===== config.mk =====
export PLATFORM = asap7
export DESIGN_NAME = delayed_ack_responder_flat
export DESIGN_NICKNAME = d
export VERILOG_FILES = /design/src/rtl/delayed_ack_responder_if.sv /design/src/rtl/delayed_ack_responder.sv /design/src/flat_wrapper.sv
export SDC_FILE = /design/constraint.sdc
export NUM_CORES = 1
export LEC_CHECK = 0
export ABC_AREA = 1
export BUFFER_PORTS_ARGS = -buffer_cell BUFx2_ASAP7_75t_R
export CORE_MARGIN = 1
export CORE_UTILIZATION = 45
export CORNER = BC
export DETAILED_ROUTE_END_ITERATION = 6
export PLACE_DENSITY_LB_ADDON = 0.2
export SETUP_SLACK_MARGIN = 10.0
export SYNTH_ARGS = -nofsm -noshare
export SYNTH_HDL_FRONTEND = slang
export SYNTH_SLANG_ARGS = --single-unit

===== constraint.sdc =====
# times in ps, capacitances in fF
create_clock -name clk -period 223 [get_ports clk]
set_input_delay 11.15 -clock clk [delete_from_list [all_inputs] [get_ports clk]]
set_output_delay 11.15 -clock clk [all_outputs]
set_load 0.5 [all_outputs]

===== src/rtl/delayed_ack_responder_if.sv =====
// Request/acknowledge bundle between a requester and the delayed-ack responder.
// The master drives en/a; the slave returns the echo, ack, status and counters.
interface delayed_ack_responder_if #(
    parameter int CNT_W = 16
);
    logic             en;
    logic             a;
    logic             y;
    logic             b;
    logic             drop;
    logic             busy;
    logic             full;
    logic [CNT_W-1:0] req_cnt;
    logic [CNT_W-1:0] ack_cnt;
    logic [CNT_W-1:0] drop_cnt;

    modport master (
        output en, a,
        input  y, b, drop, busy, full, req_cnt, ack_cnt, drop_cnt
    );

    modport slave (
        input  en, a,
        output y, b, drop, busy, full, req_cnt, ack_cnt, drop_cnt
    );
endinterface


===== src/rtl/delayed_ack_responder.sv =====
// Responder for a |-> ##DELAY b: fixed-latency acknowledge pipeline with an
// outstanding-request limit, drop pulses and saturating statistics counters.
module delayed_ack_responder #(
    parameter int DELAY           = 3,
    parameter int MAX_OUTSTANDING = 4,
    parameter int CNT_W           = 16
) (
    input  logic clk,
    input  logic rst,
    delayed_ack_responder_if.slave bus
);
    localparam logic [3:0]       MAX_O   = 4'(MAX_OUTSTANDING);
    localparam logic [CNT_W-1:0] CNT_MAX = '1;

    logic [DELAY-1:0] pipe;
    logic [DELAY-1:0] pipe_nxt;
    logic [3:0]       outs;
    logic [3:0]       outs_free;
    logic [3:0]       outs_nxt;
    logic             ack_now;
    logic             req;
    logic             accept;
    logic             reject;
    logic             drop_q;
    logic             busy_q;
    logic             full_q;
    logic [CNT_W-1:0] req_cnt;
    logic [CNT_W-1:0] ack_cnt;
    logic [CNT_W-1:0] drop_cnt;

    assign ack_now = pipe[DELAY-1];
    assign req     = bus.en & bus.a;

    // A slot released by this edge's acknowledge may be taken by this edge's request.
    always_comb begin
        outs_free = outs - {3'b000, ack_now};
        accept    = req & (outs_free < MAX_O);
        reject    = req & ~accept;
        outs_nxt  = outs_free + {3'b000, accept};
        pipe_nxt    = pipe << 1;
        pipe_nxt[0] = accept;
    end

    always_ff @(posedge clk) begin
        if (rst) begin
            pipe     <= '0;
            outs     <= '0;
            drop_q   <= 1'b0;
            busy_q   <= 1'b0;
            full_q   <= 1'b0;
            req_cnt  <= '0;
            ack_cnt  <= '0;
            drop_cnt <= '0;
        end else begin
            pipe   <= pipe_nxt;
            outs   <= outs_nxt;
            drop_q <= reject;
            busy_q <= (outs_nxt != 4'd0);
            full_q <= (outs_nxt == MAX_O);
            if (accept && req_cnt != CNT_MAX)
                req_cnt <= req_cnt + 1'b1;
            if (ack_now && ack_cnt != CNT_MAX)
                ack_cnt <= ack_cnt + 1'b1;
            if (reject && drop_cnt != CNT_MAX)
                drop_cnt <= drop_cnt + 1'b1;
        end
    end

    assign bus.y        = bus.a;
    assign bus.b        = pipe[DELAY-1];
    assign bus.drop     = drop_q;
    assign bus.busy     = busy_q;
    assign bus.full     = full_q;
    assign bus.req_cnt  = req_cnt;
    assign bus.ack_cnt  = ack_cnt;
    assign bus.drop_cnt = drop_cnt;
endmodule


===== src/flat_wrapper.sv =====
// flat-port wrapper written by rule: the top's interface ports become plain ports
module delayed_ack_responder_flat 
#(
    parameter int DELAY           = 3,
    parameter int MAX_OUTSTANDING = 4,
    parameter int CNT_W           = 16
)
  (clk, rst, bus_en, bus_a, bus_y, bus_b, bus_drop, bus_busy, bus_full, bus_req_cnt, bus_ack_cnt, bus_drop_cnt);
  delayed_ack_responder_if #(.CNT_W(CNT_W)) bus_i ();
  input  logic clk;
  input  logic rst;
  input wire logic [$bits(bus_i.en)-1:0] bus_en;
  input wire logic [$bits(bus_i.a)-1:0] bus_a;
  output wire logic [$bits(bus_i.y)-1:0] bus_y;
  output wire logic [$bits(bus_i.b)-1:0] bus_b;
  output wire logic [$bits(bus_i.drop)-1:0] bus_drop;
  output wire logic [$bits(bus_i.busy)-1:0] bus_busy;
  output wire logic [$bits(bus_i.full)-1:0] bus_full;
  output wire logic [$bits(bus_i.req_cnt)-1:0] bus_req_cnt;
  output wire logic [$bits(bus_i.ack_cnt)-1:0] bus_ack_cnt;
  output wire logic [$bits(bus_i.drop_cnt)-1:0] bus_drop_cnt;
  assign bus_i.en = bus_en;
  assign bus_i.a = bus_a;
  assign bus_y = bus_i.y;
  assign bus_b = bus_i.b;
  assign bus_drop = bus_i.drop;
  assign bus_busy = bus_i.busy;
  assign bus_full = bus_i.full;
  assign bus_req_cnt = bus_i.req_cnt;
  assign bus_ack_cnt = bus_i.ack_cnt;
  assign bus_drop_cnt = bus_i.drop_cnt;
  delayed_ack_responder #(.DELAY(DELAY), .MAX_OUTSTANDING(MAX_OUTSTANDING), .CNT_W(CNT_W)) u_core (.clk(clk), .rst(rst), .bus(bus_i));
endmodule

---- Yosys cells after proc, flatten, opt, wreduce, memory -nomap -nowiden ----
Index checks and enable logic that the tools add are counted.
storage, ports and cells
  logic and storage cells ................. 26
  register bits after elaboration ......... 58
  input bits .............................. 4
cells by class
  bitwise gates (word level) .............. 4
  reduce and logical (&&, ||, !) cells .... 4
  eq/ne operators ......................... 4
  add/subtract/negate cells ............... 5
  order comparisons ....................... 1
operators with widths
  cell                                                                          number
  16-bit by 1-bit adder with 16-bit output, second input constant               3
  16-bit inequality test, second input constant                                 3
  4-bit by 1-bit adder with 4-bit output                                        1
  4-bit by 3-bit == test with 1-bit output, second input constant               1
  4-bit by 3-bit less-than comparator with 1-bit output, second input constant  1
  4-bit nonzero test                                                            1
  4-bit by 1-bit subtractor with 4-bit output                                   1
  1-bit bitwise AND                                                             3
  1-bit logical AND                                                             3
  1-bit NOT                                                                     1

---- Depth between registers and ports, before layout ----
Gate-level depths: netlist of run 1.
  depth after elaboration ................. 6
  mapped depth ............................ 11
  gate-level depth less buffers ........... 11

---- Worst setup path after synthesis of run 1 ----
Ideal clock, no wire load.
  path type ............................... register -> register
  start point ............................. register u_core.req_cnt[0], in the netlist u_core.bus.req_cnt[0]
  end point ............................... register u_core.req_cnt[0], in the netlist u_core.bus.req_cnt[0]
  setup slack ............................. 13.6 ps
  cell stages (with the launch flop) ...... 10
  data required time ...................... 211.8 ps
  data arrival time ....................... 198.3 ps
  clock period less this slack ............ 209.4 ps
  path through ............................ DFFHQNx1 NOR2x2 NAND3x2 NOR2x2 NAND2x2 NOR2x2 AOI21x1 BUFx6f XOR2x1 NOR2x2
on the way
  cells in the longest elaborated chain, start to end .. 2
  elaborated cells between the ends (all ways) .. 3
ends and longest elaborated chain
  element                                                                                           RTL line                     source
  from (decl)                                                                                       delayed_ack_responder.sv:27  logic [CNT_W-1:0] req_cnt;
  from (signal assigned)                                                                            delayed_ack_responder.sv:61  req_cnt <= req_cnt + 1'b1;
  parallel branches: the longest is 2 deep, another holds 16-bit by 1-bit adder with 16-bit output  -
Parallel ways; which one is timed is not known.
A chain may end at the register's enable or synchronous reset.

---- Final worst setup path of run 1 ----
  start point ............................. register u_core.req_cnt[1], in the netlist u_core.bus.req_cnt[1]
  end point ............................... register u_core.req_cnt[2], in the netlist u_core.bus.req_cnt[2]
Same word-level chain as after synthesis.

==> run summary, run 1 <==
Outcome: finished, final reports clean
Crit Path Category: flop to flop
Switch Pwr: 200 uW
Core ar.: 113 um^2
PwrDens: 13200 nW/um^2
Ys async rst share: 0%
Comb power frac: 8.9%
GRT Overall Usage: 6.77%
Clock power frac: 41.5%
Switching part of the total: 24.6%
Die W: 12.7 um
Flop pwr share: 49.6%
Fin. max-slew vios: 0
Ys flop type: DFFHQNx1
FP Rows: 39
Post-DR wirelength/cell: 1.46 um
# DRC: 0
Endpoints failing setup: 0
DRT Wirelength: 857 um
Dpl ws: -1.12 ps
Mapped Area: 51.7 um^2
Flops & latches, synth: 58
Slew at the pin closest to its max-slew limit: 129 ps
Vias: 3334
CP Cell Sequence: NOR2x2 > NAND3x2 > NOR2x2 > NAND2x2 > NOR2x2 > AOI21x1 > BUFx6f > BUFx3 > AOI21x1 > NOR2x1
Fin. Hold Viols: 0
P_int: 612 uW
Reg2Reg Setup Slack: 16 ps
Clk sink count: 58
CTS tree: built
Ratio of cells with drive above 1 in the final layout: 35.3%
Die area: 162 um^2
M4 wire len: 60 um
Skew final: 2.92 ps
Distinct cells, synth: 31
Worst skew pair latency: 46 ps
DR WL M3: 391 um
Initial DRT Pass Iterations: 2
Top cells by area, synth: DFFHQNx1 (33%), NAND2x1 (12%), AOI21x1 (11%), NOR2x1 (8.5%), XOR2x2 (7.4%)
Top-count cell post-synth: NAND2x1
RR Startpoint: u_core.bus.req_cnt[1]
Ant diodes: 0
Ports: 57
Most used cell, CP: NOR2x2
Crit-path max cell delay: 49 ps
Share of the synthesized area in the top cell type: 32.7%
Worst EP arrival: 246 ps
Register area share after synthesis: 32.7%
Clock transition at path regs: 16 ps
Area Overhead vs Synth: 19.4%
Largest net degree at the start of global routing: 41
Initial DRC Count: 20
Root buffer cell: BUFx4
Initial Util: 45.9%
Post-synthesis area per instance: 0.124 um^2
Startpoint types: flop
Worst R2R End: u_core.bus.req_cnt[2]
Worst path required time: 262 ps
Crit end category: flop
Final ANT Viol Nets: 0
R2R cell count: 10
Ys Warns: 1
Final Wtd Congestion: 0.539
Min cycle time layout: 207 ps
Post-synth top area cell: DFFHQNx1
Layout Utilization: 54.8%
Height of the die: 12.7 um
DRT M2 WL: 368 um
Vias in the first global route: 3333
Synthesized net count: 421
Synth cell count leaders: NAND2x1 (73), DFFHQNx1 (58), INVx1 (58), NOR2x1 (50), AOI21x1 (47)
CP max FO: 6
Final net count: 506
Worst path bufs/invs: 2
F_max: 4830 MHz
Worst Hold Path Cells: 4
Unrepaired setup endpoints after global routing: true
Crit path max-delay family: simple AND/OR/NAND/NOR gates
H-Tree Depth: 3
Worst Hold End: u_core.bus.req_cnt[7]
Leakage: 40.1 nW
Avg Vias per Cell: 5.70
GRT Residual Overflow: 0
Crit-path slowest cell: DFFHQNx1
Max-cap violations: 0
Fill count: 606
Worst Hold Class: input port to flop
Dpl hpwl: 644 um
Cells after synthesis: 417
Max clock buf depth: 2
Port Buf Inserts: 56
Final period util: 92.8%
Num CTS Buffers: 9
Global-route wire length before repair: 1430 um
Max IR drop VDD: 5.32 mV
Rel. slew slack: 59.7%
Min-delay src: rst
Final WS setup: 16.1 ps
how the worst max path moves through the flow:
stage | cells after the start | slack, ps | start | end
after global routing | 10 | 7 | u_core.pipe[2] | u_core.bus.req_cnt[0]
after detailed placement | 10 | -1 | u_core.pipe[2] | u_core.bus.req_cnt[10]
after floorplan | 9 | 14 | u_core.bus.req_cnt[0] | u_core.bus.req_cnt[0]
after CTS | 10 | 11 | u_core.pipe[2] | u_core.bus.req_cnt[0]
after global placement | 10 | 3 | u_core.pipe[2] | u_core.bus.req_cnt[10]
final | 10 | 16 | u_core.bus.req_cnt[1] | u_core.bus.req_cnt[2]
cells by family after synthesis:
logic type / after synthesis / synth area share, %
buffers and inverters: 86 / 9.19
XOR/XNOR: 26 / 8.09
flip-flops: 58 / 32.7
AND/OR/NAND/NOR: 171 / 32.9
AO/OA/AOI/OAI: 76 / 17.1
worst reg2reg max path, stage delays in order, from the launching register on:
cell,delay [ps]
DFFHQNx1,49
NOR2x2,19
NAND3x2,22
NOR2x2,14
NAND2x2,15
NOR2x2,10
AOI21x1,21
BUFx6f,21
BUFx3,14
AOI21x1,7
NOR2x1,8
routing by layer:
| metal | up-vias | global-route usage [%] | share of wire [%] |
|---|---|---|---|
| M7 | - | 0 | 0 |
| M6 | 0 | 0 | 0 |
| M5 | 0 | 3.33 | 4.3 |
| M4 | 40 | 2.93 | 7.0 |
| M3 | 110 | 12.7 | 46 |
| M2 | 1744 | 14.5 | 43 |
| M1 | 1440 | - | - |
power groups by stage:
stage / Clock [mW] / Sequential [mW] / Combinational, mW
finish: 0.337 / 0.403 / 0.0722
global placement: 0 / 0.416 / 0.0681
CTS: 0.344 / 0.403 / 0.0686
floorplan: 0 / 0.417 / 0.0570
detailed placement: 0 / 0.416 / 0.0682
global route: 0.358 / 0.402 / 0.0762
area by class of cell:
| cell class | count | area (um^2) | share of cell area [%] |
|---|---|---|---|
| Multi-Input combinational cell | 273 | 30.1 | 48.8 |
| Sequential cell | 58 | 16.9 | 27.5 |
| Timing Repair Buffer | 87 | 7.09 | 11.5 |
| Inverter | 73 | 3.48 | 5.65 |
| Tap cell | 78 | 2.27 | 3.69 |
| Clock buffer | 13 | 1.62 | 2.62 |
| Clock inverter | 3 | 0.219 | 0.354 |
cell usage in the layout (no fill, tap or decap):
cell       n
INVx1     57
DFFHQNx2   2
NOR2x1    50
AO21x1     8
OA21x2     2
BUFx12     2
XOR2x2    24
BUFx6f     5
OR4x1      1
BUFx2     56
AO22x1     1
XNOR2x2    1
AND2x2    13
NAND3x1    6
OAI21x1   15
INVx3      4
NAND2x1   72
AND4x2     1
NAND3x2    2
DFFHQNx1  56
AND3x1     8
AND5x1     1
INVx5      1
BUFx4f     2
AOI21x1   47
AO31x2     1
INVx2     14
AOI211x1   2
BUFx4      9
NOR2x2     7
XOR2x1     1
BUFx3     26
NOR3x1     3
NOR3x2     1
NAND2x2    6
stage by stage:
stage	power, mW	setup TNS (ps)	std cells	hold WS, ps	instance area [um^2]
6_report	0.812	0	585	3.62	61.7
5_1_grt	0.837	0	585	2.23	61.7
4_1_cts	0.815	0	572	0.434	60.4
3_5_place_dp	0.484	-1.12	555	33.5	58.4
3_3_place_gp	0.484	0	555	33.2	58.4
2_1_floorplan	0.474	0	417	32.1	51.7
timing repair:
action	in CTS	in global routing
pin swaps	1	8
hold buffers	0	0
setup endpoints to repair	14	30
resized for setup	2	5
setup buffers	1	13
state kept, by name (all words and copies together) (netlist names):
register             flops
u_core.bus.drop          1
u_core.bus.full          1
u_core.bus.req_cnt      16
u_core.pipe              3
u_core.bus.ack_cnt      16
u_core.outs              4
u_core.bus.busy          1
u_core.bus.drop_cnt     16
Power figures use the tool's default switching activity.
==> inputs of run 2 (changes only) <==
Settings changed: CORE_ASPECT_RATIO set to 0.7.
==> run summary, run 2 (synthesized netlist as in run 1, its figures left out) <==
Outcome: finished, final reports clean
Placed insts: 541
Endpoints failing setup: 0
Fill count: 604
Final WS setup: 13.6 ps
Multi-input gate area: 30.0 um^2
Startpoint types: flop
Ports: 57
Worst hold slack: 0.752 ps
Height of the die: 11.0 um
Crit Path Category: flop to flop
M4 wire len: 81 um
Initial DRC Count: 15
Initial Util: 47.0%
Dpl hpwl: 667 um
Vias in the first global route: 3228
Skew final: 2.83 ps
Post-DR wirelength/cell: 1.56 um
RR Startpoint: u_core.pipe[2]
Unrepaired setup endpoints after global routing: true
Avg Vias per Cell: 5.99
GRT Residual Overflow: 0
Initial DRT Pass Iterations: 3
Max IR drop VDD: 4.48 mV
Num CTS Buffers: 9
Max-cap violations: 0
PwrDens: 12900 nW/um^2
Worst path required time: 260 ps
Rel. slew slack: 75.8%
Leakage: 39.3 nW
Die W: 14.8 um
Root buffer cell: BUFx4
Clock transition at path regs: 14 ps
Min-delay src: rst
FP Rows: 32
Min cycle time layout: 209 ps
Area Overhead vs Synth: 17.3%
Final ANT Viol Nets: 0
Largest net degree at the start of global routing: 41
Ant diodes: 0
H-Tree Depth: 3
Cell Count, Final, Fillers Out: 565
Port Buf Inserts: 56
DRT Wirelength: 880 um
Max clock buf depth: 2
Final net count: 501
Die area: 162 um^2
Dpl ws: -2.41 ps
Crit end category: flop
Global-route wire length before repair: 1450 um
CTS tree: built
Ratio of cells with drive above 1 in the final layout: 33.9%
Registers with the most flip-flops: u_core.bus.ack_cnt x16, u_core.bus.drop_cnt x16, u_core.bus.req_cnt x16
Core ar.: 110 um^2
CP max FO: 12
FF/Latch Area: 16.9 um^2
Fin. Hold Viols: 0
Worst Hold Class: input port to flop
Clk sink count: 58
Most frequent cells in the layout: NAND2x1 (73), INVx1 (58), BUFx2 (58), DFFHQNx1 (57), NOR2x1 (50)
Worst EP arrival: 246 ps
GRT Overall Usage: 6.96%
Final period util: 93.9%
DRT M2 WL: 376 um
Critical Path Source: u_core.pipe[2]
Final Wtd Congestion: 0.552
Vias: 3382
DR WL M3: 395 um
F_max: 4780 MHz
Commonest non-fill, non-tap cell in the layout: NAND2x1
Slew at the pin closest to its max-slew limit: 77.6 ps
# DRC: 0
Fin. max-slew vios: 0
Worst skew pair latency: 45 ps
## run 2: worst max-delay path: stages (launching register included)
cell	delay (ps)
DFFHQNx1	41
BUFx3	20
INVx5	8
AND3x1	19
NAND2x1	10
NAND2x2	13
NOR2x2	13
INVx2	10
AOI21x1	12
BUFx6f	21
XOR2x1	22
NOR2x2	7
## run 2: cell type report
type                            count  share of cell area [%]
Multi-Input combinational cell    273                    49.5
Sequential cell                    58                    27.9
Timing Repair Buffer               82                    11.0
Inverter                           73                    5.70
Tap cell                           64                    3.08
Clock buffer                       14                    2.60
Clock inverter                      1                   0.120
## run 2: metal layers
layer | up-vias | share of wire (%) | track usage [%]
M7 | - | 0 | 0
M6 | 0 | 0 | 0
M5 | 0 | 3.1 | 2.16
M4 | 38 | 9.2 | 3.47
M3 | 147 | 45 | 12.6
M2 | 1768 | 43 | 16.1
M1 | 1429 | - | -
## run 2: path summary, 6_finish.rpt
path,to,slack (ps),cells past startpoint
setup / recovery,u_core.bus.req_cnt[0],14,11
hold / removal,u_core.bus.drop_cnt[9],0.8,5
setup reg to reg,u_core.bus.req_cnt[0],14,11
hold reg to reg,u_core.pipe[2],33,1
## run 2: timing repair
| action | 4_1_cts | 5_1_grt |
|---|---|---|
| hold buffers | 1 | 0 |
| setup endpoints to repair | 6 | 20 |
| setup buffers | 1 | 7 |
| pin swaps | 0 | 1 |
| resized for setup | 1 | 3 |
| hold endpoints to repair | 3 | 0 |
## run 2: stage by stage
| stage | instance area, um^2 | setup TNS [ps] | util [%] | power, mW |
|---|---|---|---|---|
| after CTS | 60.0 | 0 | 54.5 | 0.789 |
| after global routing | 60.6 | 0 | 55.1 | 0.805 |
| after global placement | 58.1 | 0 | 52.7 | 0.484 |
| after detailed placement | 58.1 | -4.22 | 52.7 | 0.484 |
| after floorplan | 51.7 | 0 | - | 0.474 |
| final | 60.6 | 0 | 55.1 | 0.784 |
## run 2: report_power, final
part	internal [mW]	switching [mW]
Clock	0.166	0.144
Sequential	0.399	0.00376
Combinational	0.0287	0.0425
Total	0.593	0.191
==> inputs of run 3 (changes only) <==
Settings changed: RECOVER_POWER set to 100.
==> run summary, run 3 (synthesized netlist as in run 1, its figures left out) <==
Outcome: finished, final reports clean
Initial Util: 47.0%
Worst EP arrival: 250 ps
Post-DR wirelength/cell: 1.56 um
Vias: 3380
Cell Count, Final, Fillers Out: 565
Ports: 57
DR WL M3: 396 um
Initial DRC Count: 16
Num CTS Buffers: 9
PwrDens: 13000 nW/um^2
Initial DRT Pass Iterations: 3
Worst Hold End: u_core.bus.drop_cnt[9]
Min-delay src: rst
Clock transition at path regs: 14 ps
Worst skew pair latency: 46 ps
Min cycle time layout: 213 ps
Area Overhead vs Synth: 16.5%
Rel. slew slack: 75.8%
Worst Hold Path Cells: 5
Placed insts: 541
Reg2Reg Setup Slack: 10 ps
Final WS setup: 10.3 ps
Final Wtd Congestion: 0.552
H-Tree Depth: 3
Layout Utilization: 54.7%
M4 wire len: 81 um
Crit end category: flop
Skew final: 2.83 ps
Max clock buf depth: 2
Fin. max-slew vios: 0
CTS tree: built
# DRC: 0
Leakage: 38.6 nW
GRT Residual Overflow: 0
Crit Path Category: flop to flop
F_max: 4700 MHz
Worst Hold Class: input port to flop
Most frequent cells in the layout: NAND2x1 (74), INVx1 (69), BUFx2 (64), DFFHQNx1 (58), NOR2x1 (50)
Worst hold slack: 0.765 ps
DRT Wirelength: 883 um
Final net count: 501
Worst path required time: 260 ps
Largest net degree at the start of global routing: 41
Dpl hpwl: 667 um
Port Buf Inserts: 56
Final ANT Viol Nets: 0
Ratio of cells with drive above 1 in the final layout: 31.1%
Vias in the first global route: 3228
FP Rows: 32
Global-route wire length before repair: 1450 um
Endpoints failing setup: 0
Registers with the most flip-flops: u_core.bus.ack_cnt x16, u_core.bus.drop_cnt x16, u_core.bus.req_cnt x16
CP max FO: 12
Max IR drop VDD: 4.48 mV
Root buffer cell: BUFx4
R2R cell count: 11
Commonest non-fill, non-tap cell in the layout: NAND2x1
Max-cap violations: 0
Final period util: 95.4%
Avg Vias per Cell: 5.98
RR Startpoint: u_core.pipe[2]
Die W: 14.8 um
DRT M2 WL: 377 um
Worst R2R End: u_core.bus.req_cnt[0]
Core ar.: 110 um^2
Unrepaired setup endpoints after global routing: true
Ant diodes: 0
Startpoint types: flop
Dpl ws: -2.41 ps
Clk sink count: 58
GRT Overall Usage: 6.96%
Fin. Hold Viols: 0
Die area: 162 um^2
Slew at the pin closest to its max-slew limit: 77.5 ps
Height of the die: 11.0 um
-- run 3: power by group --
part           internal (mW)  switching (mW)  total (mW)
logic                 0.0280          0.0425      0.0705
clock network          0.166           0.145       0.311
registers              0.399         0.00349       0.402
-- run 3: per-stage QoR --
| step | area (um^2) | total power, mW | TNS (ps) |
|---|---|---|---|
| after detailed placement | 58.1 | 0.484 | -4.22 |
| after global placement | 58.1 | 0.484 | 0 |
| final | 60.2 | 0.783 | 0 |
| after global routing | 60.2 | 0.804 | 0 |
| after floorplan | 51.7 | 0.474 | 0 |
| after CTS | 60.0 | 0.789 | 0 |
-- run 3: worst max-delay path, stage by stage, from the launching register on --
cell and delay, ps:
DFFHQNx1 41, BUFx2 23, INVx5 9, AND3x1 19
NAND2x1 10, NAND2x2 13, NOR2x2 13, INVx2 10
AOI21x1 12, BUFx6f 21, XOR2x1 22, NOR2x2 7
-- run 3: area by class of cell --
class	instances	area, um^2
fill	614	49.9
tap	64	1.87
inverter	73	3.30
timing repair buffer	82	6.55
clock inverter	1	0.0729
multi-input combinational	273	30.0
sequential	58	16.9
clock buffer	14	1.57
-- run 3: how the worst max path moves through the flow --
stage | startpoint | end | cells after the start
4_1_cts | u_core.pipe[2] | u_core.bus.req_cnt[0] | 11
5_1_grt | u_core.pipe[2] | u_core.bus.req_cnt[0] | 11
6_report | u_core.pipe[2] | u_core.bus.req_cnt[0] | 11
2_1_floorplan | u_core.bus.req_cnt[0] | u_core.bus.req_cnt[0] | 9
3_3_place_gp | u_core.pipe[2] | u_core.bus.req_cnt[0] | 11
3_5_place_dp | u_core.pipe[2] | u_core.bus.req_cnt[0] | 11
-- run 3: what timing repair did --
| action | in CTS | in global routing |
|---|---|---|
| hold endpoints to repair | 3 | 0 |
| gates resized for setup | 1 | 3 |
| pin swaps | 0 | 1 |
| setup buffers | 1 | 7 |
| hold buffers | 1 | 0 |
| gates cloned | 0 | 0 |
| setup endpoints to repair | 6 | 20 |
-- run 3: metal layers --
metal	GRT usage [%]	vias up	share of wire, %
M5	2.16	0	3.1
M4	3.47	38	9.2
M1	-	1429	-
M7	0	-	0
M6	0	0	0
M2	16.1	1761	43
M3	12.6	152	45
